`src/rtl/tristate_bus_arbiter_if.sv`:
```
// Requester-side and arbiter-side signal bundle for the shared tri-state pad bus.
interface tristate_bus_arbiter_if #(
  parameter int unsigned NREQ = 4,
  parameter int unsigned DW   = 8
);
  logic [NREQ-1:0]    req;
  logic [NREQ*DW-1:0] din;
  logic               force_z;
  logic [NREQ-1:0]    gnt;
  logic [DW-1:0]      bus_i;
  logic               bus_t;
  logic               busy;

  modport master (
    output req, din, force_z,
    input  gnt, bus_i, bus_t, busy
  );

  modport slave (
    input  req, din, force_z,
    output gnt, bus_i, bus_t, busy
  );
endinterface

```
`src/rtl/tristate_bus_arbiter.sv`:
```
// Round-robin owner selection for a shared OBUFT bank, with a high-Z turnaround
// gap after every release and an optional cap on consecutive drive cycles.
module tristate_bus_arbiter #(
  parameter int unsigned NREQ    = 4,
  parameter int unsigned DW      = 8,
  parameter int unsigned TURN    = 1,
  parameter int unsigned MAXHOLD = 16
) (
  input logic                  clk,
  input logic                  rst_n,
  tristate_bus_arbiter_if.slave bus
);
  localparam int unsigned OW = $clog2(NREQ);

  typedef enum logic [1:0] {ST_IDLE, ST_DRIVE, ST_TURN} state_t;

  state_t          state_q, state_d;
  logic [OW-1:0]   owner_q, owner_d;
  logic [OW-1:0]   last_q, last_d;
  logic [7:0]      hold_q, hold_d;
  logic [3:0]      turn_q, turn_d;
  logic [NREQ-1:0] gnt_q, gnt_d;
  logic            bus_t_q, bus_t_d;

  logic [OW-1:0]   sel;
  logic            sel_valid;
  int unsigned     idx;
  logic            release_now;
  logic [DW-1:0]   owner_data;

  // First requester after the last owner wins, so the previous owner goes last.
  always_comb begin
    sel       = '0;
    sel_valid = 1'b0;
    idx       = 0;
    for (int unsigned k = 1; k <= NREQ; k++) begin
      idx = int'(last_q) + k;
      if (idx >= NREQ) idx = idx - NREQ;
      if (!sel_valid && bus.req[OW'(idx)]) begin
        sel       = OW'(idx);
        sel_valid = 1'b1;
      end
    end
  end

  always_comb begin
    release_now = !bus.req[owner_q] || bus.force_z ||
                  ((MAXHOLD != 0) && (hold_q == 8'(MAXHOLD)));
  end

  always_comb begin
    state_d = state_q;
    owner_d = owner_q;
    last_d  = last_q;
    hold_d  = hold_q;
    turn_d  = turn_q;
    gnt_d   = gnt_q;
    bus_t_d = bus_t_q;
    unique case (state_q)
      ST_IDLE: begin
        gnt_d   = '0;
        bus_t_d = 1'b1;
        if (!bus.force_z && sel_valid) begin
          state_d      = ST_DRIVE;
          gnt_d[sel]   = 1'b1;
          bus_t_d      = 1'b0;
          owner_d      = sel;
          last_d       = sel;
          hold_d       = 8'd1;
        end
      end
      ST_DRIVE: begin
        if (release_now) begin
          gnt_d   = '0;
          bus_t_d = 1'b1;
          if (TURN != 0) begin
            state_d = ST_TURN;
            turn_d  = 4'd1;
          end else begin
            state_d = ST_IDLE;
          end
        end else if (hold_q != 8'hFF) begin
          hold_d = hold_q + 8'd1;
        end
      end
      ST_TURN: begin
        gnt_d   = '0;
        bus_t_d = 1'b1;
        if (turn_q == 4'(TURN)) state_d = ST_IDLE;
        else                    turn_d  = turn_q + 4'd1;
      end
      default: state_d = ST_IDLE;
    endcase
  end

  always_ff @(posedge clk or negedge rst_n) begin
    if (!rst_n) begin
      state_q <= ST_IDLE;
      owner_q <= '0;
      last_q  <= OW'(NREQ - 1);
      hold_q  <= '0;
      turn_q  <= '0;
      gnt_q   <= '0;
      bus_t_q <= 1'b1;
    end else begin
      state_q <= state_d;
      owner_q <= owner_d;
      last_q  <= last_d;
      hold_q  <= hold_d;
      turn_q  <= turn_d;
      gnt_q   <= gnt_d;
      bus_t_q <= bus_t_d;
    end
  end

  // Zero-latency data path; gated by the registered grant so a non-owner never leaks.
  always_comb begin
    owner_data = '0;
    for (int unsigned i = 0; i < NREQ; i++) begin
      if (owner_q == OW'(i)) owner_data = bus.din[i*DW +: DW];
    end
  end

  assign bus.bus_i = (|gnt_q) ? owner_data : '0;
  assign bus.gnt   = gnt_q;
  assign bus.bus_t = bus_t_q;
  assign bus.busy  = (state_q != ST_IDLE);
endmodule

```
`src/flat_wrapper.sv`:
```
// flat-port wrapper written by rule: the top's interface ports become plain ports
module tristate_bus_arbiter_flat 
#(
  parameter int unsigned NREQ    = 4,
  parameter int unsigned DW      = 8,
  parameter int unsigned TURN    = 1,
  parameter int unsigned MAXHOLD = 16
)
  (clk, rst_n, bus_req, bus_din, bus_force_z, bus_gnt, bus_bus_i, bus_bus_t, bus_busy);
  tristate_bus_arbiter_if #(.NREQ(NREQ), .DW(DW)) bus_i ();
  input logic clk;
  input logic rst_n;
  input wire logic [$bits(bus_i.req)-1:0] bus_req;
  input wire logic [$bits(bus_i.din)-1:0] bus_din;
  input wire logic [$bits(bus_i.force_z)-1:0] bus_force_z;
  output wire logic [$bits(bus_i.gnt)-1:0] bus_gnt;
  output wire logic [$bits(bus_i.bus_i)-1:0] bus_bus_i;
  output wire logic [$bits(bus_i.bus_t)-1:0] bus_bus_t;
  output wire logic [$bits(bus_i.busy)-1:0] bus_busy;
  assign bus_i.req = bus_req;
  assign bus_i.din = bus_din;
  assign bus_i.force_z = bus_force_z;
  assign bus_gnt = bus_i.gnt;
  assign bus_bus_i = bus_i.bus_i;
  assign bus_bus_t = bus_i.bus_t;
  assign bus_busy = bus_i.busy;
  tristate_bus_arbiter #(.NREQ(NREQ), .DW(DW), .TURN(TURN), .MAXHOLD(MAXHOLD)) u_core (.clk(clk), .rst_n(rst_n), .bus(bus_i));
endmodule
```
`config.mk`:
```
export PLATFORM = ihp-sg13g2
export DESIGN_NAME = tristate_bus_arbiter_flat
export DESIGN_NICKNAME = d
export VERILOG_FILES = /design/src/rtl/tristate_bus_arbiter_if.sv /design/src/rtl/tristate_bus_arbiter.sv /design/src/flat_wrapper.sv
export SDC_FILE = /design/constraint.sdc
export NUM_CORES = 1
export LEC_CHECK = 0
export BUFFER_PORTS_ARGS = -buffer_cell sg13g2_buf_2
export CAP_MARGIN = 20
export CORE_MARGIN = 30
export CORE_UTILIZATION = 47
export DETAILED_ROUTE_END_ITERATION = 10
export PLACE_DENSITY_LB_ADDON = 0.25
export SYNTH_ARGS = -nofsm -noshare
export SYNTH_HDL_FRONTEND = slang
export SYNTH_SLANG_ARGS = --single-unit
```
`constraint.sdc`:
```
create_clock -name clk -period 1.1 [get_ports clk]
set_input_delay 0.055 -clock clk [delete_from_list [all_inputs] [get_ports clk]]
set_output_delay 0.055 -clock clk [all_outputs]
set_load 0.02 [all_outputs]
```
---- Word level (Yosys, flattened, before mapping) ----
Index checks and enable logic that the tools add are counted.
storage, ports and cells
  register bits after elaboration ......... 23
  input bits .............................. 39
  word-level logic and storage cells ...... 112
cells by class
  add/sub/neg operators ................... 10
  magnitude comparators ................... 11
  equality and inequality tests ........... 14
  multiplexer cells ....................... 46
  reductions and logical operators ........ 24
operators with widths
  kind                 count
  $mux 8               8
  $mux 2               11
  $lt 2x3->1 const B   6
  $mux 4               4
  $pmux 8 s2           1
  $mux 1               12
  $pmux 4 s3           1
  $bmux 1 s2           5
  $ge 3x3->1 const B   3
  $add 8x1->8 const B  1
  $eq 8x5->1 const B   1
  $ne 2x1->1 const B   4
  $ne 8x8->1 const B   1
  $pmux 4 s2           1
  $sub 2x1->2 const B  4
  $add 2x2->3 const B  2
  $eq 2x2->1 const B   3
  $pmux 2 s3           1
  $reduce_and 3->1     2
  $reduce_bool 2->1    3
  $logic_and 1x1->1    5
  $logic_not 1->1      5
  $add 2x3->4 const B  1
  $add 4x1->4 const B  1
  other kinds (14)     19

---- Logic depth before layout (Yosys ltp) ----
Gate-level depths: netlist of run 1.
  depth in word-level cells ............... 21
  gate-level depth with buffers ........... 6
  mapped depth without buffers ............ 5

---- Worst setup path after synthesis of run 1 ----
Ideal clock, no wire load.
  kind .................................... register to register
  start ................................... reg u_core.hold_q[0]
  end ..................................... reg u_core.gnt_q[2] (netlist: u_core.bus.gnt[2])
  library setup time ...................... 0.122 ns
  arrival ................................. 1.113 ns
  required time ........................... 0.978 ns
  setup slack ............................. -0.135 ns
  stages on the path, launching flop included .. 6
  cells stage by stage .................... dfrbpq_1 > nor4_2 > nand4_1 > and3_1 > o21ai_1 > mux2_1
on the way
  longest elaborated chain between the ends .. 4
ends and longest elaborated chain
  what                        RTL line                     RTL
  start: declaration          tristate_bus_arbiter.sv:20   logic [7:0] hold_q, hold_d;
  start signal: assignment    tristate_bus_arbiter.sv:109  hold_q <= hold_d;
  $eq 8x5->1                  tristate_bus_arbiter.sv:48   ((MAXHOLD != 0) && (hold_q == 8'(MAXHOLD)));
  $logic_or 1x1->1            tristate_bus_arbiter.sv:47   release_now = !bus.req[owner_q] || bus.force_z ||
  $ne 2x1->1 (no line)        n/a
  $reduce_and 2->1 (no line)  n/a
  end signal: assignment      tristate_bus_arbiter.sv:111  gnt_q <= gnt_d;
  end: declaration            tristate_bus_arbiter.sv:22   logic [NREQ-1:0] gnt_q, gnt_d;
No other way between the ends.
A chain may end at the register's enable or synchronous reset.

---- Worst setup path in the final report of run 1 ----
  start ................................... reg u_core.owner_q[1]
  end ..................................... reg u_core.hold_q[2]
on the way
  longest elaborated chain between the ends .. 7
ends and longest elaborated chain
  what                           RTL line                     RTL
  start: declaration             tristate_bus_arbiter.sv:18   logic [OW-1:0] owner_q, owner_d;
  start signal: assignment       tristate_bus_arbiter.sv:107  owner_q <= owner_d;
  $bmux 1 s2                     tristate_bus_arbiter.sv:47
  $mux 1 (not written as such)   tristate_bus_arbiter.sv:47
  $logic_not 1->1                tristate_bus_arbiter.sv:47
  $logic_or 1x1->1 (2 in a row)  tristate_bus_arbiter.sv:47
  $ne 2x2->1 (no line)           n/a
  $reduce_and 4->1 (no line)     n/a
No other way between the ends. The select of a mux whose other input is x is not followed.

==> impl_metrics.csv, run 1 <==
group,metric,value,unit
global_route,grt_max_degree,9,
sta,final.setup_skew,0.00900,ns
routing,vias,1447,
floorplan,die_h,136,microns
yosys,synth-seq-area-share,0.420,
routing,drt_iter0_markers,75,
setup_path,r2r_slack,-0.01,ns
pwr,ir_worst_vdd,12100,uV
sta,hold_violations,0,
routing,dr_wl_metal3,2670,microns
final_layout,drive_gt1_frac,0.321,
sta,fmax,900,MHz
setup_path,max_stage_delay,0.24,ns
floorplan,io_pins,53,
final_layout,final_common_cell,"buf_2",
setup_path,crit_fanout,4,
sta,fin_ws,-0.0114,ns
final_layout,final_cell_mix,"buf_2, buf_1, dfrbpq_1, nor2b_1, nand2_1",
pwr,leakage,135,nW
sta,rsz0062_at_grt,"yes",
pwr,sw_frac_of_total,0.299,
routing,drtAntennaViolNets,0,
routing,wl_metal4,195,microns
routing,wirelength,6590,microns
place,io_buffers,52,
place,gp_congestion,0.576,
sta,finalMaxSlewViolations,0,
clock_network,numCtsBuffers,5,
pwr,combPwrFrac,0.470,
clock_network,clock-root-buffer,"buf_4",
pwr,p_switching,1.09,mW
yosys,yosysTopAreaCell,"dfrbpq_1",
yosys,synth_cells,155,
floorplan,fp.dieArea,18400,sq um
clock_network,cts_max_level,2,
routing,wl_metal2,3720,microns
clock_network,cts_tree,"built",
routing,wl_per_cell,27.1,microns
routing,drt_pass1_iterations,4,
sta,finalSetupViolCount,5,
clock_network,cts.sink_count,23,
sta,tns,-0.0531,ns
yosys,syn_area,2680,sq um
setup_path,path_class,"reg -> reg",
run,drv_cap,0,
sta,drv_fanout,0,
floorplan,tap_cells,0,
pwr,p_total,3.64,mW
setup_path,crit_chain,"mux4_1 -> nand4_1 -> buf_2 -> o21ai_1 -> nand2b_1",
yosys,yosys_warnings,1,
yosys,syn_nets,194,
pwr,intPower,2.55,mW
setup_path,cp_num_buf_inv,1,
setup_path,cp.arrival,1.19,ns
setup_path,cp.required,1.18,ns
sta,finalCritPeriodShare,1.01,
sta,relSlewSlack,0.898,
outcome,status,"complete, but fails checks",
outcome,violations,"negative setup slack",
pwr,p_clk_frac,0.103,
final_layout,fin_nets,281,
setup_path,start_kind,"register",
global_route,grt_pass1_wl,9670,microns
global_route,grt_pass1_vias,1436,
routing,top_layer_used,"Metal4",
setup_path,crit_family,"simple AND/OR/NAND/NOR gates",
clock_network,clkLatencyLatePin,0.20,ns
yosys,ys_ff_latch,23,
final_layout,n_fill_cell,292,
setup_path,crit_slowest_cell,"nand4_1",
setup_path,worstSetupEndpointType,"register",
yosys,synthDominantCellAreaShare,0.420,
place,dp_hpwl,5540,microns
routing,remaining_drc_errors,0,
global_route,antenna_found_initial,0,
setup_path,cp.depth,5,
routing,vias_per_cell,5.95,
pwr,pwr-share-seq,0.427,
yosys,synthTopCellsByArea,"dfrbpq_1, mux4_1, nor2b_1",
min_path,min_path_type,"in -> async",
final_layout,syn_to_final_growth,30.7,%
sta,period_minus_slack,1.11,ns
floorplan,start_util,0.498,
yosys,ys_types,29,
clock_network,cts_max_path_buffers,2,
global_route,grt_overflow,0,
pwr,powerDensity,1040,nW/um^2
final_layout,regArea,1130,sq um
sta,tightest_slew,0.255,ns
floorplan,core,5380,sq um
floorplan,die_w,136,microns
clock_network,clk_pin_slew,0.05,ns
floorplan,num_rows,19,
global_route,track_usage,0.0481,
setup_path,rr_worst_depth,5,
final_layout,multi_input_area,1470,sq um
final_layout,n_antenna_cell,0,
yosys,avgSynthCellArea,17.3,sq um
==> power groups by stage <==
stage               registers [mW]  clock network (mW)  logic, mW
floorplan                     1.56                   0       1.09
global placement              1.54                   0       1.56
detailed placement            1.56                   0       1.60
CTS                           1.55               0.385       1.68
global route                  1.57               0.419       1.84
finish                        1.55               0.375       1.71
==> final cells by class <==
cell class	instances	share of cell area
clock buffers	7	0.0249
inverters	9	0.0140
repair buffers	84	0.215
clock inverters	1	0.00155
flip-flops and latches	23	0.324
multi-input cells	119	0.421
==> timing repair <==
action	4_1_cts	5_1_grt
hold buffers	0	0
setup buffers	4	6
pin swaps	4	5
resized for setup	10	5
endpoints found under the setup margin	16	21
==> per-layer routing <==
metal,GRT usage,vias up
Metal1,-,762
Metal2,0.129,646
Metal3,0.0703,39
Metal4,0,0
Metal5,0,-
==> synthesized netlist by cell type, drive strengths merged <==
cell / instances
nor4: 4
nor3: 4
dfrbpq: 23
nand4: 6
or3: 2
nor2: 9
nor2b: 14
or2: 4
nand3: 8
and3: 2
nand2: 12
a21o: 5
o21ai: 10
nand2b: 5
a21oi: 7
inv: 9
buf: 4
and4: 1
a22oi: 2
mux2: 7
nand3b: 2
mux4: 9
and2: 5
xor2: 1
==> registers in the layout (all words and copies together), names as in the netlist <==
name and flops:
u_core.turn_q 4, u_core.owner_q 2, u_core.hold_q 8, u_core.last_q 2, u_core.bus.bus_t 1, u_core.bus.gnt 4, u_core.state_q 2
==> stage by stage <==
step / setup slack (ns) / util / cell area (sq um) / cells / hold WS, ns
global route: -0.106 / 0.651 / 3500 / 243 / 0.0832
finish: -0.0114 / 0.651 / 3500 / 243 / 0.0902
detailed placement: -0.0306 / 0.610 / 3280 / 225 / 0.298
CTS: -0.0302 / 0.641 / 3450 / 237 / 0.0885
floorplan: -0.0954 / - / 2680 / 155 / 0.152
global placement: 0.0275 / 0.610 / 3280 / 225 / 0.293
==> final timing paths <==
check / to / startpoint
worst max-delay path: u_core.hold_q[2] / u_core.owner_q[1]
worst min-delay path: u_core.hold_q[6] / rst_n
worst max register to register: u_core.hold_q[2] / u_core.owner_q[1]
worst min register to register: u_core.hold_q[7] / u_core.hold_q[7]
max in group asynchronous: u_core.bus.gnt[0] / rst_n
min in group clk: u_core.bus.gnt[0] / bus_force_z
==> cell families (layout without fill, tap and decap cells) <==
kind of cell / Yosys count / in the layout / share of synthesized area
multiplexers: 16 / 16 / 0.176
XOR/XNOR: 1 / 1 / 0.00542
AO/OA/AOI/OAI: 24 / 24 / 0.0893
buffers and inverters: 13 / 101 / 0.0359
flip-flops: 23 / 23 / 0.420
AND/OR/NAND/NOR: 78 / 78 / 0.273
(Power assumes the default switching activity.)
==> inputs of run 2 (changes only) <==
Settings changed: RECOVER_POWER set to 100.
==> impl_metrics.csv, run 2 (same netlist as run 1, synthesis figures left out) <==
group,metric,value,unit
outcome,status,"complete, but fails checks",
outcome,violations,"negative setup slack",
setup_path,crit_fanout,5,
routing,drt_pass1_iterations,4,
floorplan,io_pins,53,
clock_network,clk_pin_slew,0.05,ns
place,dp.cells,225,
pwr,combPwrFrac,0.466,
global_route,track_usage,0.0481,
place,dp_hpwl,5540,microns
routing,vias,1449,
pwr,powerDensity,1040,nW/um^2
final_layout,syn_to_final_growth,29.9,%
pwr,pwr-share-seq,0.430,
floorplan,die_w,136,microns
floorplan,num_rows,19,
sta,drv_fanout,0,
pwr,sw_frac_of_total,0.302,
routing,vias_per_cell,5.96,
clock_network,clock-root-buffer,"buf_4",
global_route,grt_use_metal4,0,
routing,drt_iter0_markers,78,
global_route,grt_max_degree,9,
global_route,use_metal3,0.0703,
setup_path,start_kind,"register",
floorplan,start_util,0.498,
final_layout,final_cells,243,
floorplan,core,5380,sq um
routing,wirelength,6560,microns
routing,drtAntennaViolNets,0,
final_layout,largest_register,"u_core.hold_q",
sta,relSlewSlack,0.898,
final_layout,final_common_cell,"buf_2",
sta,tightest_slew,0.256,ns
place,io_buffers,52,
pwr,leakage,134,nW
global_route,antenna_found_initial,0,
pwr,p_total,3.61,mW
setup_path,cp.arrival,1.22,ns
sta,finalCritPeriodShare,1.04,
global_route,grt_pass1_vias,1436,
clock_network,cts.sink_count,23,
sta,finalSetupViolCount,9,
setup_path,worstSetupEndpointType,"register",
setup_path,path_class,"reg -> reg",
sta,fin_ws,-0.0419,ns
routing,wl_metal4,164,microns
setup_path,r2r_slack,-0.04,ns
routing,remaining_drc_errors,0,
pwr,p_switching,1.09,mW
sta,final.setup_skew,0.00979,ns
run,drv_cap,0,
final_layout,final_cell_mix,"buf_2, buf_1, dfrbpq_1, nor2b_1, nand2_1",
pwr,intPower,2.52,mW
clock_network,cts_hold_buf,0,
global_route,grtUsagemetal2,0.129,
global_route,grt_overflow,0,
routing,dr_wl_metal3,2680,microns
place,gp_congestion,0.576,
routing,wl_per_cell,27.0,microns
sta,hold_violations,0,
final_layout,fin_nets,281,
clock_network,cts_max_path_buffers,2,
pwr,p_clk_frac,0.104,
clock_network,cts_tree,"built",
clock_network,numCtsBuffers,5,
min_path,min_path_type,"in -> async",
final_layout,largest_reg_flops,8,
clock_network,cts_max_level,2,
routing,wl_metal2,3720,microns
sta,period_minus_slack,1.14,ns
global_route,grt_pass1_wl,9670,microns
final_layout,drive_gt1_frac,0.267,
floorplan,die_h,136,microns
sta,finalMaxSlewViolations,0,
place,placed_area,3280,sq um
pwr,ir_worst_vdd,12100,uV
floorplan,tap_cells,0,
sta,fmax,876,MHz
final_layout,n_antenna_cell,0,
floorplan,fp.dieArea,18400,sq um
setup_path,cp.required,1.18,ns
global_route,busiest_layer,"Metal2",
clock_network,clkLatencyLatePin,0.20,ns
final_layout,design_area,3480,sq um
sta,rsz0062_at_grt,"yes",
[run 2: changes by cell type in the layout (fill, tap and decap cells not counted)]
cell	change
buf_2	-11
or3_1	+1
dfrbpq_2	-1
buf_1	+11
or3_2	-1
dfrbpq_1	+1
[run 2: power by group through the flow]
| stage | Clock [mW] | Combinational [mW] | Sequential, mW |
|---|---|---|---|
| after detailed placement | 0 | 1.60 | 1.56 |
| after global routing | 0.419 | 1.81 | 1.57 |
| final | 0.377 | 1.68 | 1.55 |
| after global placement | 0 | 1.56 | 1.54 |
| after CTS | 0.385 | 1.68 | 1.55 |
| after floorplan | 0 | 1.09 | 1.56 |
[run 2: layer usage]
metal,share of wire,up-vias
Metal1,-,761
Metal4,0.025,0
Metal5,0,-
Metal2,0.57,652
Metal3,0.41,36
[run 2: worst paths after layout]
check | from | endpoint | depth (start not counted)
max in group asynchronous | rst_n | u_core.bus.gnt[0] | 2
min reg2reg | u_core.hold_q[7] | u_core.hold_q[7] | 2
min in group clk | bus_force_z | u_core.bus.gnt[0] | 5
max | u_core.owner_q[1] | u_core.bus.gnt[0] | 5
max reg2reg | u_core.owner_q[1] | u_core.bus.gnt[0] | 5
min | rst_n | u_core.hold_q[6] | 1
[run 2: what timing repair did]
action	CTS	global route
gates cloned	0	0
endpoints found under the setup margin	16	21
gates resized for setup	10	5
pin swaps	4	5
setup buffers	4	6
[run 2: area by class of cell]
type	instances	area, sq um
fillers	301	1900
multi-input cells	119	1470
inverters	9	49.0
flip-flops and latches	23	1130
clock buffers	7	87.1
clock inverters	1	5.44
repair buffers	84	735
[run 2: critical path, stage by stage (launching register included)]
cell	delay, ns
dfrbpq_1	0.23
mux4_1	0.28
and3_1	0.10
o21ai_1	0.11
buf_2	0.14
mux2_1	0.16
[run 2: through the flow]
| stage | TNS (ns) | setup slack, ns | hold WS (ns) | util |
|---|---|---|---|---|
| 6_report | -0.220 | -0.0419 | 0.165 | 0.647 |
| 5_1_grt | -1.20 | -0.106 | 0.172 | 0.647 |
| 4_1_cts | -0.116 | -0.0302 | 0.0885 | 0.641 |
| 3_5_place_dp | -0.115 | -0.0306 | 0.298 | 0.610 |
| 3_3_place_gp | 0 | 0.0275 | 0.293 | 0.610 |
| 2_1_floorplan | -0.382 | -0.0954 | 0.152 | - |
